**src/rtl/pipeline_skid_stage.sv**
```systemverilog
// pipeline_skid_stage
//   Elastic register stage for a processor pipeline. A one-entry skid buffer
//   sits behind the output register. in_ready comes from a flop, so backpressure
//   from downstream never forms a combinational path to upstream.
//   Flush squashes every held entry. A saturating counter records the
//   downstream stall cycles.
//
// Handshake: on either side, a payload moves on a rising clk edge only when
//   valid and ready are both 1 on that side. A producer holds valid and data
//   steady until that edge. While out_valid=1 and out_ready=0, out_data does not
//   change.
//
// Ports
//   clk          rising-edge clock
//   reset        synchronous, active-low reset
//   flush        synchronous squash of all held entries and of any offered input
//   in_valid     upstream offers in_data
//   in_ready     stage can accept a payload (registered)
//   in_data      upstream payload
//   out_valid    out_data holds a valid payload
//   out_ready    downstream accepts out_data
//   out_data     payload to downstream (registered)
//   stall_count  saturating count of edges with out_valid=1 and out_ready=0
//   dbg_state    current FSM state (EMPTY=0, BUSY=1, FULL=2), for debug only
module pipeline_skid_stage #(
  parameter int WIDTH    = 32,
  parameter int CNT_W    = 16,
  parameter bit CLR_DATA = 1'b1
) (
  input  logic             clk,
  input  logic             reset,
  input  logic             flush,
  input  logic             in_valid,
  output logic             in_ready,
  input  logic [WIDTH-1:0] in_data,
  output logic             out_valid,
  input  logic             out_ready,
  output logic [WIDTH-1:0] out_data,
  output logic [CNT_W-1:0] stall_count,
  output logic [1:0]       dbg_state
);

  typedef enum logic [1:0] {
    EMPTY = 2'd0,
    BUSY  = 2'd1,
    FULL  = 2'd2
  } state_t;

  localparam logic [CNT_W-1:0] CNT_MAX = '1;

  state_t           state;
  logic [WIDTH-1:0] skid;

  assign dbg_state = state;

  // out_valid and in_ready are written together with state. This keeps them
  // equal to (state != EMPTY) and (state != FULL) without decoding the state.
  always_ff @(posedge clk) begin
    if (!reset) begin
      state       <= EMPTY;
      out_valid   <= 1'b0;
      in_ready    <= 1'b1;
      stall_count <= '0;
      if (CLR_DATA) begin
        out_data <= '0;
        skid     <= '0;
      end
    end else begin
      // The counter samples the pre-edge outputs. Flush does not clear it.
      if (out_valid && !out_ready && stall_count != CNT_MAX)
        stall_count <= stall_count + CNT_W'(1);

      if (flush) begin
        // Flush overrides every handshake. Any input offered in this cycle is dropped.
        state     <= EMPTY;
        out_valid <= 1'b0;
        in_ready  <= 1'b1;
        if (CLR_DATA) begin
          out_data <= '0;
          skid     <= '0;
        end
      end else begin
        case (state)
          EMPTY: begin
            if (in_valid) begin
              out_data  <= in_data;
              state     <= BUSY;
              out_valid <= 1'b1;
              in_ready  <= 1'b1;
            end
          end
          BUSY: begin
            if (in_valid && out_ready) begin
              out_data <= in_data;
            end else if (in_valid) begin
              // The output is stalled. Park the new payload in the skid register.
              skid     <= in_data;
              state    <= FULL;
              in_ready <= 1'b0;
            end else if (out_ready) begin
              state     <= EMPTY;
              out_valid <= 1'b0;
            end
          end
          FULL: begin
            // in_ready is 0 here, so in_valid carries no meaning.
            if (out_ready) begin
              out_data <= skid;
              state    <= BUSY;
              in_ready <= 1'b1;
            end
          end
          default: begin
            state     <= EMPTY;
            out_valid <= 1'b0;
            in_ready  <= 1'b1;
          end
        endcase
      end
    end
  end

endmodule

```
**config.mk**
```make
export PLATFORM = ihp-sg13g2
export DESIGN_NAME = pipeline_skid_stage
export DESIGN_NICKNAME = d
export VERILOG_FILES = /design/src/rtl/pipeline_skid_stage.sv
export SDC_FILE = /design/constraint.sdc
export NUM_CORES = 1
export LEC_CHECK = 0
export BUFFER_PORTS_ARGS = -buffer_cell sg13g2_buf_2
export CELL_PAD_IN_SITES_DETAIL_PLACEMENT = 0
export CELL_PAD_IN_SITES_GLOBAL_PLACEMENT = 2
export CORE_ASPECT_RATIO = 1.5
export CORE_MARGIN = 35
export CORE_UTILIZATION = 33
export CTS_BUF_LIST = sg13g2_buf_16
export DETAILED_ROUTE_END_ITERATION = 7
export HOLD_SLACK_MARGIN = 0.08
export PLACE_DENSITY = 0.75
export SYNTH_ARGS = -nofsm -noshare
export SYNTH_HDL_FRONTEND = slang
export SYNTH_SLANG_ARGS = --single-unit
export TNS_END_PERCENT = 1
```
**constraint.sdc**
```tcl
create_clock -name clk -period 1.14 [get_ports clk]
set_input_delay 0.114 -clock clk [delete_from_list [all_inputs] [get_ports clk]]
set_output_delay 0.114 -clock clk [all_outputs]
set_load 0.01 [all_outputs]
```
**ihp-sg13g2_excerpts/config.mk**
```make
# Excerpt of ihp-sg13g2/config.mk
# A value set with ?= is a default, which the design's own settings replace.
export DONT_USE_CELLS += \
sg13g2_lgcp_1 \
sg13g2_sighold \
sg13g2_slgcp_1 \
sg13g2_dfrbp_2
export MIN_ROUTING_LAYER    ?= Metal2
export MAX_ROUTING_LAYER    ?= Metal5
```
**ihp-sg13g2_excerpts/tech.lef**
```lef
# Excerpt of ihp-sg13g2/lef/sg13g2_tech.lef
LAYER Metal1
  TYPE ROUTING ;
  DIRECTION HORIZONTAL ;
  PITCH 0.42 ;
  WIDTH 0.16 ;
END Metal1
LAYER Metal2
  TYPE ROUTING ;
  DIRECTION VERTICAL ;
  PITCH 0.48 ;
  WIDTH 0.20 ;
END Metal2
LAYER Metal3
  TYPE ROUTING ;
  DIRECTION HORIZONTAL ;
  PITCH 0.42 ;
  WIDTH 0.20 ;
END Metal3
LAYER Metal4
  TYPE ROUTING ;
  DIRECTION VERTICAL ;
  PITCH 0.48 ;
  WIDTH 0.20 ;
END Metal4
LAYER Metal5
  TYPE ROUTING ;
  DIRECTION HORIZONTAL ;
  PITCH 0.42 ;
  WIDTH 0.20 ;
END Metal5
# Excerpt of ihp-sg13g2/lef/sg13g2_stdcell.lef
SITE CoreSite
  CLASS CORE ;
  SIZE 0.48 BY 3.78 ;
END CoreSite
```
**ihp-sg13g2_excerpts/setRC.tcl**
```tcl
# Excerpt of ihp-sg13g2/setRC.tcl
# Resistance in kohm and capacitance in pF, per um of wire. Final timing uses extracted values instead.
set_layer_rc -layer Metal2 -resistance 2.53519E-03 -capacitance 1.69121E-04
set_layer_rc -layer Metal3 -resistance 1.54329E-03 -capacitance 1.82832E-04
set_layer_rc -layer Metal4 -resistance 6.31424E-04 -capacitance 1.66454E-04
set_layer_rc -layer Metal5 -resistance 6.84051E-04 -capacitance 8.57431E-05
set_wire_rc -signal -resistance 2.07259E-03 -capacitance 1.73072E-04
set_wire_rc -clock -resistance 2.48603E-03 -capacitance 1.44812E-04
```
**ihp-sg13g2_excerpts/cells.lib**
```liberty
/* Parts of the Liberty data used for synthesis and timing (excerpt, values as in the source). It
   holds, for a selection of cell families, the type with the most total area after synthesis of the
   first run. It also covers part of the worst setup path after synthesis of the first run. Delay
   tables are given for some arcs of that path, cut to the rows and columns near its slews and
   loads. Of an arc's conditions, only those that set its delay on the path are kept. Other cells,
   attributes and tables are omitted. */
/* ihp-sg13g2/lib/sg13g2_stdcell_typ_1p20V_25C.lib */
library (sg13g2_stdcell_typ_1p20V_25C) {
  delay_model : table_lookup;
  capacitive_load_unit (1,pf);
  leakage_power_unit : "1pW";
  time_unit : "1ns";
  voltage_unit : "1V";
  input_threshold_pct_fall : 50;
  input_threshold_pct_rise : 50;
  nom_temperature : 25;
  nom_voltage : 1.2;
  output_threshold_pct_fall : 50;
  output_threshold_pct_rise : 50;
  slew_lower_threshold_pct_fall : 20;
  slew_lower_threshold_pct_rise : 20;
  slew_upper_threshold_pct_fall : 80;
  slew_upper_threshold_pct_rise : 80;
  operating_conditions (sg13g2_stdcell_typ_1p20V_25C) {
    process : 1;
    temperature : 25;
    voltage : 1.2;
  }
  lu_table_template (TIMING_DELAY_7x7ds1) {
    variable_1 : input_net_transition;
    variable_2 : total_output_net_capacitance;
  }
  cell (sg13g2_buf_1) {
    area : 7.2576;
    pin (X) {
      direction : "output";
      function : "A";
      timing () {
        related_pin : "A";
        timing_sense : positive_unate;
        timing_type : combinational;
        cell_rise (TIMING_DELAY_7x7ds1) {
          index_1 ("0.0186, 0.0966, 0.174, 0.3294");
          index_2 ("0.0234, 0.039, 0.0648, 0.108");
          values ( \
            "0.115315, 0.158891, 0.230819, 0.350969", \
            "0.149228, 0.192875, 0.26469, 0.385024", \
            "0.170779, 0.214343, 0.286279, 0.406452", \
            "0.202704, 0.246186, 0.317797, 0.437829" \
          );
        }
      }
    }
    pin (A) {
      direction : "input";
      capacitance : 0.00226339;
    }
  }
  cell (sg13g2_dfrbpq_1) {
    area : 48.9888;
    cell_leakage_power : 510.516;
    pin (Q) {
      direction : "output";
      function : "IQ";
      timing () {
        related_pin : "CLK";
        timing_sense : non_unate;
        timing_type : rising_edge;
        cell_rise (TIMING_DELAY_7x7ds1) {
          index_1 ("0.0186, 0.0966");
          index_2 ("0.0234, 0.039, 0.0648");
          values ( \
            "0.221556, 0.264872, 0.336742", \
            "0.259702, 0.303134, 0.374646" \
          );
        }
      }
    }
    pin (CLK) {
      direction : "input";
      capacitance : 0.00276968;
    }
    pin (D) {
      direction : "input";
      capacitance : 0.00141962;
    }
    pin (RESET_B) {
      direction : "input";
      capacitance : 0.00508666;
    }
    ff (IQ,IQN) {
      clear : "RESET_B'";
      clocked_on : "CLK";
      next_state : "D";
    }
  }
  cell (sg13g2_mux2_1) {
    area : 18.144;
    cell_leakage_power : 246.339;
    pin (X) {
      direction : "output";
      function : "(!S*A0)+(S*A1)";
      timing () {
        related_pin : "S";
        timing_sense : negative_unate;
        timing_type : combinational;
        when : "(A0 * !A1)";
        cell_fall (TIMING_DELAY_7x7ds1) {
          index_1 ("0.174, 0.3294");
          index_2 ("0.001, 0.0234");
          values ( \
            "0.193266, 0.259153", \
            "0.223782, 0.289763" \
          );
        }
      }
    }
    pin (A0) {
      direction : "input";
      capacitance : 0.00278055;
    }
    pin (A1) {
      direction : "input";
      capacitance : 0.00288461;
    }
    pin (S) {
      direction : "input";
      capacitance : 0.00505031;
    }
  }
  cell (sg13g2_nand2_1) {
    area : 7.2576;
    cell_leakage_power : 81.2456;
    pin (Y) {
      direction : "output";
      function : "!(A*B)";
    }
    pin (A) {
      direction : "input";
      capacitance : 0.00288593;
    }
    pin (B) {
      direction : "input";
      capacitance : 0.00297812;
    }
  }
  cell (sg13g2_nor3_1) {
    area : 9.072;
    pin (Y) {
      direction : "output";
      function : "!(A+B+C)";
      timing () {
        related_pin : "C";
        timing_sense : negative_unate;
        timing_type : combinational;
        cell_fall (TIMING_DELAY_7x7ds1) {
          index_1 ("0.0186, 0.0966");
          index_2 ("0.001, 0.0234, 0.039");
          values ( \
            "0.0238641, 0.073307, 0.106512", \
            "0.0474234, 0.119443, 0.155677" \
          );
        }
      }
    }
    pin (A) {
      direction : "input";
      capacitance : 0.00301098;
    }
    pin (B) {
      direction : "input";
      capacitance : 0.00302226;
    }
    pin (C) {
      direction : "input";
      capacitance : 0.00289876;
    }
  }
}
```
* Cells and area after synthesis of the first run, for the excerpt's cell types
** Instances and area
- dfrbpq_1 :: count 84, area 4115.1 µm²
- mux2_1 :: count 33, area 598.8 µm²
- nand2_1 :: count 71, area 515.3 µm²
- nor3_1 :: count 40, area 362.9 µm²
- buf_1 :: count 27, area 196.0 µm²
- other types (23) :: count 189, area 1674.6 µm²
- total :: count 444, area 7462.6 µm²

* Cell delays on the worst setup path before layout of the first run
Ideal clock, no wire load.
** Start of the path
- Path type :: flip-flop to flip-flop
- Launch clock arrival :: 0.0000 ns
** Arc by arc
- dfrbpq_1 :: timing arc CLK to Q, edges rise to rise, input slew 0.0000 ns, fanout 8, load capacitance 0.0282 pF, arc delay 0.2256 ns, arrival at the output 0.2256 ns
- nand2b_1 :: timing arc A_N to Y, edges rise to rise, input slew 0.1222 ns, fanout 1, load capacitance 0.0023 pF, arc delay 0.0962 ns, arrival at the output 0.3219 ns
- buf_1 :: timing arc A to X, edges rise to rise, input slew 0.0426 ns, fanout 7, load capacitance 0.0273 pF, arc delay 0.1365 ns, arrival at the output 0.4584 ns
- buf_1 :: timing arc A to X, edges rise to rise, input slew 0.1193 ns, fanout 10, load capacitance 0.0510 pF, arc delay 0.2325 ns, arrival at the output 0.6909 ns
- mux2_1 :: timing arc S to X, edges rise to fall, input slew 0.2151 ns, fanout 1, load capacitance 0.0028 pF, arc delay 0.2068 ns, arrival at the output 0.8977 ns
- nor2_1 :: timing arc B to Y, edges fall to rise, input slew 0.0348 ns, fanout 1, load capacitance 0.0030 pF, arc delay 0.0521 ns, arrival at the output 0.9498 ns
- nor3_1 :: timing arc C to Y, edges rise to fall, input slew 0.0522 ns, fanout 1, load capacitance 0.0014 pF, arc delay 0.0352 ns, arrival at the output 0.9849 ns
** End of the path
- Data arrival time :: 0.9849 ns
- Data required time :: 1.0144 ns
- Setup slack :: 0.0294 ns

==> results.json, run 1 <==
{
  "grt_util_metal2": 0.125,
  "cts_tree": "built",
  "area_growth_syn_to_layout_pct": 42.6,
  "maxSlewViolCount": 0,
  "design_area_um2": 10600,
  "vdd.ir_drop.worst_mv": 10.7,
  "synthCells": 444,
  "grt_util_metal4": 0,
  "rsz0062_at_grt": "false",
  "final.setup.tns_ns": 0,
  "gp_congestion": 0.529,
  "dieArea_um2": 49000,
  "nWellTaps": 0,
  "hold_violations": 0,
  "grt_pass1_wl_mm": 26.4,
  "powerDensity_nw_per_um2": 723,
  "ys_ff_latch": 84,
  "route.metal4.wl_um": 123,
  "fmax_mhz": 961,
  "drive_gt1_frac": 0.188,
  "diodes": 0,
  "cts_buffers": 17,
  "relSlewSlack": 0.909,
  "drv_fanout": 1,
  "synth_largest_area_cell": "dfrbpq_1",
  "htree_levels": 4,
  "grt_pass1_vias": 3788,
  "avgSynthCellArea_um2": 16.8,
  "status": "finished, violations left",
  "synth_cell_types": 28,
  "cp_max_fo": 6,
  "cts.root.buffer_cell": "buf_16",
  "grt-ovfl-total": 0,
  "wire_per_inst_um": 24.2,
  "fillers": 1309,
  "yosys-top-cells-area": "dfrbpq_1 55%, mux2_1 8.0%, nand2_1 6.9%",
  "route.detailed.drc": 0,
  "start_util": 0.343,
  "hp-class": "primary input to register",
  "setup_viol": 0,
  "grtUsagemetal3": 0.0721,
  "critPathLaunchType": "register",
  "portBuffers": 88,
  "antenna_found_initial": 0,
  "slowest_stage": "and4_1",
  "viasPerCell": 5.03,
  "grt_max_degree": 17,
  "firstDrtPassIters": 4,
  "hpwl_mm": 14.0,
  "fp-row-count": 47,
  "ioPinCount": 89,
  "path_cells": "nand4_1 > buf_4 > nor4_2 > and4_1 > a221oi_1",
  "synth.top_cell.area_share": 0.551,
  "grt_use_total": 0.0482,
  "path_clk_slew_ns": 0.02,
  "drt-metal2-wl_mm": 9.89,
  "arrival_ns": 1.13,
  "final_nets": 744,
  "fin_crit_ns": 1.04,
  "yosysSeqAreaShare": 0.551,
  "maxCapViolations": 0,
  "cts_buffer_depth": 2,
  "first_iter_violations": 192,
  "busiest_layer": "Metal2",
  "die_y_um": 254,
  "synth_area_um2": 7460,
  "worst_pin_slew_ns": 0.229,
  "wl_metal3_mm": 7.37,
  "cts_setup_buffers": 0,
  "place_area_um2": 9290,
  "path_class": "register to register",
  "synth_warnings": 1,
  "violations": "max-fanout violations",
  "vias": 3610,
  "clock_latency_ns": 0.22,
  "total_power_mw": 7.70,
  "cts.sink_count": 84,
  "skew_ns": 0.0133,
  "power.leakage_nw": 752,
  "cp_data_required_time_ns": 1.23,
  "drt_wl_total_mm": 17.4,
  "timing.final.crit_share": 0.912,
  "die_w_um": 193,
  "max_stage_delay_ns": 0.21,
  "ant_nets": 0,
  "critPathCaptureType": "register",
  "coreArea_um2": 21700,
  "holdWs_ns": 0.102
}
-- flip-flops by register name, indices dropped and copies added, names as in the netlist --
register     count
dbg_state        2
in_ready         1
out_data        32
out_valid        1
skid            32
stall_count     16
-- per-layer routing --
layer / part of all wire / vias up
Metal4: 0.0071 / 0
Metal1: - / 2025
Metal2: 0.57 / 1563
Metal3: 0.42 / 22
Metal5: 0 / -
-- repair_timing --
item,4_1_cts,5_1_grt
endpoints found under the hold margin,31,0
gates resized for setup,0,3
endpoints found under the setup margin,0,7
hold buffers,31,0
-- stage by stage --
stage,utilization,std cells,setup WS [ns]
2_1_floorplan,-,527,0.0294
4_1_cts,0.489,717,0.0665
5_1_grt,0.490,717,0.00379
3_3_place_gp,0.427,657,0.0709
3_5_place_dp,0.427,657,0.0628
6_report,0.490,717,0.0998
-- Yosys cell counts --
master	count
buf_1	27
nor3_1	40
xor2_1	3
and3_1	2
mux2_1	33
or2_1	2
buf_2	1
or3_1	2
nand3b_1	2
nor4_2	2
a21oi_1	42
o21ai_1	14
nand2b_1	9
xnor2_1	1
tiehi	1
and2_1	5
inv_1	8
nor2b_1	5
nor2_1	71
nor4_1	1
and4_1	4
a22oi_1	2
nand4_1	6
a221oi_1	1
nand2_1	71
nand3_1	4
dfrbpq_1	84
or4_2	1
-- placed cells by master, fill, tap and decap left out, types with 2 or more instances in the layout --
cell             n
buf_2          104
dfrbpq_1        84
tiehi           84
nand2_1         71
nor2_1          71
buf_1           46
a21oi_1         42
nor3_1          40
mux2_1          33
dlygate4sd3_1   31
inv_1           20
buf_16          17
o21ai_1         14
nand2b_1         8
nand4_1          6
and2_1           5
nand3_1          4
and4_1           4
buf_4            4
buf_8            4
xor2_1           3
nor2b_1          3
nor2b_2          2
nand3b_1         2
a22oi_1          2
and3_1           2
nor4_2           2
or2_1            2
or3_1            2
-- cells by family after synthesis --
family,count (synthesis),synth area share
AO/OA/AOI/OAI,59,0.0729
other,1,0.000973
AND/OR/NAND/NOR,227,0.253
multiplexers,33,0.0802
XOR/XNOR,4,0.00778
flip-flops,84,0.551
buffers and inverters,36,0.0333
-- critical path: cells and delay by family (launching register included) --
| family | cells | cell delay (ns) |
|---|---|---|
| AOI/OAI and AO/OA | 1 | 0.08 |
| buffers and inverters | 1 | 0.13 |
| DFF | 1 | 0.18 |
| and+or+nand+nor | 3 | 0.54 |
-- final timing paths --
check | from | end | slack (ns) | cells after the start
worst max-delay path | stall_count[5] | stall_count[14] | 0.1 | 5
worst min-delay path | in_data[0] | skid[0] | 0.10 | 3
worst max register to register | stall_count[5] | stall_count[14] | 0.1 | 5
worst min register to register | skid[17] | skid[17] | 0.30 | 2
-- report_power, final --
part | switching, mW | internal (mW)
registers | 0.0215 | 4.07
logic | 0.231 | 0.225
clock network | 0.974 | 2.18
-- layout make-up --
type | count | area, um2 | area share
timing repair buffer | 189 | 1940 | 0.182
sequential | 84 | 4120 | 0.387
multi-input combinational | 323 | 3100 | 0.292
tie | 84 | 610 | 0.0573
inverter | 8 | 43.5 | 0.00409
clock buffer | 17 | 771 | 0.0724
clock inverter | 12 | 65.3 | 0.00614
(Power assumes the default switching activity.)
==> run 2: changes to the inputs <==
--- a/config.mk
+++ b/config.mk
@@ -14,7 +14,9 @@
 export CTS_BUF_LIST = sg13g2_buf_16
 export DETAILED_ROUTE_END_ITERATION = 7
 export HOLD_SLACK_MARGIN = 0.08
+export MAX_ROUTING_LAYER = Metal4
 export PLACE_DENSITY = 0.75
+export SETUP_SLACK_MARGIN = 0.1
 export SYNTH_ARGS = -nofsm -noshare
 export SYNTH_HDL_FRONTEND = slang
 export SYNTH_SLANG_ARGS = --single-unit
==> results.json, run 2 (same netlist as run 1, synthesis figures left out) <==
{
  "fin_crit_ns": 1.09,
  "drv_fanout": 1,
  "pwr-share-seq": 0.531,
  "cts_buffers": 17,
  "wl_metal3_mm": 7.38,
  "p_comb_frac": 0.059,
  "grt_pass1_vias": 3806,
  "rsz0062_at_grt": "true",
  "fmax_mhz": 916,
  "total_power_mw": 7.70,
  "violations": "max-fanout violations",
  "vdd.ir_drop.worst_mv": 10.8,
  "htree_levels": 4,
  "fp-row-count": 47,
  "cts.root.buffer_cell": "buf_16",
  "drive_gt1_frac": 0.193,
  "relSlewSlack": 0.909,
  "maxCapViolations": 0,
  "r2r_slack_ns": 0.05,
  "final.setup.tns_ns": 0,
  "antenna_found_initial": 0,
  "power.leakage_nw": 750,
  "path_class": "register to register",
  "path_depth": 6,
  "r2r_cells": 6,
  "first_iter_violations": 163,
  "holdWs_ns": 0.105,
  "cp.buffers_inverters": 2,
  "path_clk_slew_ns": 0.02,
  "area_growth_syn_to_layout_pct": 42.9,
  "ant_nets": 0,
  "grt_max_degree": 17,
  "ioPinCount": 89,
  "powerDensity_nw_per_um2": 722,
  "route.metal4.wl_um": 98,
  "coreArea_um2": 21700,
  "portBuffers": 88,
  "switching_power_mw": 1.23,
  "layout_common_cells": "105 x buf_2, 84 x tiehi, 81 x dfrbpq_1",
  "hold_violations": 0,
  "reg.largest.list": "out_data x32, skid x32, stall_count x16",
  "cts_buffer_depth": 2,
  "diodes": 0,
  "wire_per_inst_um": 24.3,
  "grt_use_total": 0.0665,
  "firstDrtPassIters": 6,
  "viasPerCell": 5.01,
  "dieArea_um2": 49000,
  "path_delay_family": "simple AND/OR/NAND/NOR gates",
  "multi_input_area_um2": 3100,
  "grt_pass1_wl_mm": 26.5,
  "maxSlewViolCount": 0,
  "cp_data_required_time_ns": 1.24,
  "worst_slack_ns": 0.0478,
  "min_from": "in_data[0]",
  "switching_share": 0.159,
  "vias": 3603,
  "die_y_um": 254,
  "cts_tree": "built",
  "skew_ns": 0.0140,
  "nWellTaps": 0,
  "hpwl_mm": 14.0,
  "critPathLaunchType": "register",
  "clkPwrFrac": 0.410,
  "fillers": 1312,
  "internal_power_mw": 6.47,
  "hp-class": "primary input to register",
  "grt-ovfl-total": 0,
  "regArea_um2": 4120,
  "hold_depth": 3,
  "drt-metal2-wl_mm": 9.98,
  "start_util": 0.343,
  "worst_pin_slew_ns": 0.228,
  "design_area_um2": 10700,
  "timing.final.crit_share": 0.958,
  "clock_latency_ns": 0.22,
  "min_to": "skid[0]",
  "status": "finished, violations left",
  "gp_congestion": 0.656,
  "place_area_um2": 9290,
  "final_nets": 746,
  "cts.sink_count": 84,
  "arrival_ns": 1.19,
  "preCtsSetupSlack_ns": 0.0628,
  "die_w_um": 193,
  "critPathCaptureType": "register",
  "cp_max_fo": 6,
  "timing.rr.start": "stall_count[2]",
  "max_stage_delay_ns": 0.21,
  "path_cells": "nand4_1 > buf_4 > nor4_2 > buf_1 > and4_1 > nor3_1",
  "slowest_stage": "nor4_2",
  "reg2reg_to": "stall_count[13]",
  "final_common_cell": "buf_2",
  "route.detailed.drc": 0,
  "setup_viol": 0,
  "drt_wl_total_mm": 17.5
}
-- run 2: area by class of cell --
| type | instances | area share |
|---|---|---|
| Sequential cell | 84 | 0.386 |
| Multi-Input combinational cell | 323 | 0.291 |
| Timing Repair Buffer | 191 | 0.183 |
| Clock buffer | 17 | 0.0723 |
| Tie cell | 84 | 0.0572 |
| Clock inverter | 12 | 0.00612 |
| Inverter | 8 | 0.00408 |
-- run 2: worst reg2reg max path: cells and delay by family, from the launching register on --
kind / cells / stage delay, ns
simple gates: 4 / 0.54
flops: 1 / 0.18
buf+inv: 2 / 0.26
-- run 2: worst max-delay path by stage --
stage,slack (ns),to,startpoint
final,0.05,stall_count[13],stall_count[2]
after global routing,0.02,stall_count[13],stall_count[4]
after CTS,0.07,stall_count[14],out_valid
after detailed placement,0.06,stall_count[14],out_valid
after global placement,0.07,out_data[15],out_ready
after floorplan,0.03,out_data[0],dbg_state[0]
-- run 2: power by group through the flow --
stage	combinational (mW)	clock [mW]	sequential, mW
finish	0.457	3.16	4.09
global route	0.512	3.34	4.09
CTS	0.462	3.24	4.09
detailed placement	0.393	0	4.12
global placement	0.393	0	4.12
floorplan	0.197	0	4.13
-- run 2: layer usage --
metal	up-vias	track usage	part of all wire
Metal2	1560	0.127	0.57
Metal1	2023	-	-
Metal5	-	-	0
Metal4	0	0	0.0056
Metal3	20	0.0716	0.42
-- run 2: stage by stage --
step                      cells  utilization
after floorplan             527            -
after global placement      657        0.427
after detailed placement    657        0.427
after CTS                   717        0.489
after global routing        719        0.491
final                       719        0.491
-- run 2: what timing repair did --
item / in CTS / in global routing
setup buffers: 0 / 2
pin swaps: 0 / 4
resized for setup: 0 / 7
cloned: 0 / 0
hold buffers: 31 / 0
endpoints found under the hold margin: 31 / 0
setup endpoints to repair: 4 / 64
==> run 3: changes to the inputs <==
--- a/config.mk
+++ b/config.mk
@@ -5,14 +5,15 @@
 export SDC_FILE = /design/constraint.sdc
 export NUM_CORES = 1
 export LEC_CHECK = 0
-export BUFFER_PORTS_ARGS = -buffer_cell sg13g2_buf_2
 export CELL_PAD_IN_SITES_DETAIL_PLACEMENT = 0
 export CELL_PAD_IN_SITES_GLOBAL_PLACEMENT = 2
 export CORE_ASPECT_RATIO = 1.5
 export CORE_MARGIN = 35
-export CORE_UTILIZATION = 33
+export CORE_UTILIZATION = 37
 export CTS_BUF_LIST = sg13g2_buf_16
+export CTS_CLUSTER_DIAMETER = 200
 export DETAILED_ROUTE_END_ITERATION = 7
+export DONT_BUFFER_PORTS = 1
 export HOLD_SLACK_MARGIN = 0.08
 export MAX_ROUTING_LAYER = Metal4
 export PLACE_DENSITY = 0.75
==> results.json, run 3 (same netlist as run 1, synthesis figures left out) <==
{
  "grt-ovfl-total": 0,
  "setup_viol": 0,
  "final_cells": 643,
  "final_common_cell": "tiehi",
  "drt_wl_total_mm": 17.3,
  "violations": "max-fanout violations",
  "drv_fanout": 1,
  "path_clk_slew_ns": 0.03,
  "fp-row-count": 45,
  "hold_depth": 3,
  "grt_use_total": 0.0730,
  "htree_levels": 4,
  "die_w_um": 186,
  "fin_crit_ns": 1.05,
  "r2r_cells": 5,
  "cts_tree": "built",
  "pwr-share-seq": 0.538,
  "reg.largest.list": "out_data x32, skid x32, stall_count x16",
  "antenna_found_initial": 0,
  "powerDensity_nw_per_um2": 765,
  "grt_max_degree": 17,
  "placedCellCount": 570,
  "holdWs_ns": 0.0750,
  "hold_violations": 0,
  "first_iter_violations": 129,
  "internal_power_mw": 6.43,
  "crit_end": "stall_count[8]",
  "status": "finished, violations left",
  "final_nets": 667,
  "maxCapViolations": 0,
  "clkPwrFrac": 0.414,
  "grt_pass1_vias": 3609,
  "cp_max_fo": 5,
  "timing.final.crit_share": 0.923,
  "timing.rr.start": "stall_count[2]",
  "hpwl_mm": 13.4,
  "gp_congestion": 0.637,
  "ant_nets": 0,
  "cts.root.buffer_cell": "buf_16",
  "grt_pass1_wl_mm": 26.2,
  "rsz0062_at_grt": "true",
  "startpoint": "stall_count[2]",
  "ioPinCount": 89,
  "cts.sink_count": 84,
  "final.setup.tns_ns": 0,
  "switching_power_mw": 1.21,
  "relSlewSlack": 0.893,
  "wl_metal3_mm": 7.70,
  "final_util": 0.508,
  "vias": 3390,
  "nWellTaps": 0,
  "critPathLaunchType": "register",
  "viasPerCell": 5.27,
  "hp-class": "primary input to register",
  "cp_data_required_time_ns": 1.23,
  "route.metal4.wl_um": 170,
  "die_y_um": 244,
  "fmax_mhz": 950,
  "arrival_ns": 1.14,
  "firstDrtPassIters": 4,
  "power.leakage_nw": 653,
  "switching_share": 0.158,
  "drive_gt1_frac": 0.0828,
  "worst_pin_slew_ns": 0.268,
  "portBuffers": 0,
  "dr.max_layer_used": "Metal4",
  "cts_buffers": 17,
  "coreArea_um2": 19700,
  "preCtsSetupSlack_ns": 0.00152,
  "vdd.ir_drop.worst_mv": 8.85,
  "area_growth_syn_to_layout_pct": 33.8,
  "clock_latency_ns": 0.22,
  "dieArea_um2": 45400,
  "drt-metal2-wl_mm": 9.48,
  "wire_per_inst_um": 27.0,
  "path_class": "register to register",
  "route.detailed.drc": 0,
  "skew_ns": 0.00571,
  "cts_buffer_depth": 2,
  "critPathCaptureType": "register",
  "reg2reg_to": "stall_count[8]",
  "maxSlewViolCount": 0,
  "r2r_slack_ns": 0.09,
  "p_comb_frac": 0.048,
  "worst_slack_ns": 0.0878,
  "layout_common_cells": "84 x tiehi, 82 x dfrbpq_1, 71 x nor2_1",
  "start_util": 0.379
}
## run 3: worst max-delay path, stage by stage, from the launching register on
cell	delay [ns]
dfrbpq_1	0.18
nand4_1	0.13
buf_2	0.13
nor3_1	0.23
and4_1	0.22
nor3_1	0.04
## run 3: how the worst min path moves through the flow
stage | slack, ns | startpoint | end
after detailed placement | 0.21 | reset | stall_count[6]
after CTS | 0.08 | in_valid | dbg_state[0]
after floorplan | 0.20 | reset | stall_count[4]
after global placement | 0.21 | reset | stall_count[4]
final | 0.07 | out_ready | dbg_state[1]
after global routing | 0.08 | out_ready | dbg_state[1]
## run 3: layout make-up
class / instances / area, um2
Fill cell: 1179 / 9690
Sequential cell: 84 / 4120
Multi-Input combinational cell: 323 / 3110
Timing Repair Buffer: 112 / 1250
Clock buffer: 17 / 771
Tie cell: 84 / 610
Clock inverter: 12 / 65.3
Inverter: 8 / 43.5
Antenna cell: 3 / 16.3
## run 3: power by group through the flow
| stage | combinational [mW] | clock (mW) | sequential (mW) |
|---|---|---|---|
| finish | 0.363 | 3.16 | 4.11 |
| global route | 0.407 | 3.35 | 4.12 |
| CTS | 0.361 | 3.22 | 4.12 |
| detailed placement | 0.272 | 0 | 4.15 |
| global placement | 0.270 | 0 | 4.15 |
| floorplan | 0.197 | 0 | 4.13 |
## run 3: metrics by stage
step	total power [mW]	area (um2)
2_1_floorplan	4.33	8070
4_1_cts	7.70	9940
3_3_place_gp	4.42	8470
6_report	7.64	9990
3_5_place_dp	4.42	8470
5_1_grt	7.87	9970
## run 3: routing by layer
layer   up-vias  GRT usage
Metal5        -          -
Metal1     1871          -
Metal2     1491      0.133
Metal3       28     0.0833
Metal4        0   0.000195
## run 3: what timing repair did
action / in CTS / in global routing
setup buffers: 7 / 0
gates resized for setup: 6 / 7
endpoints found under the setup margin: 40 / 77
pin swaps: 4 / 3
hold buffers: 34 / 0
endpoints found under the hold margin: 37 / 0
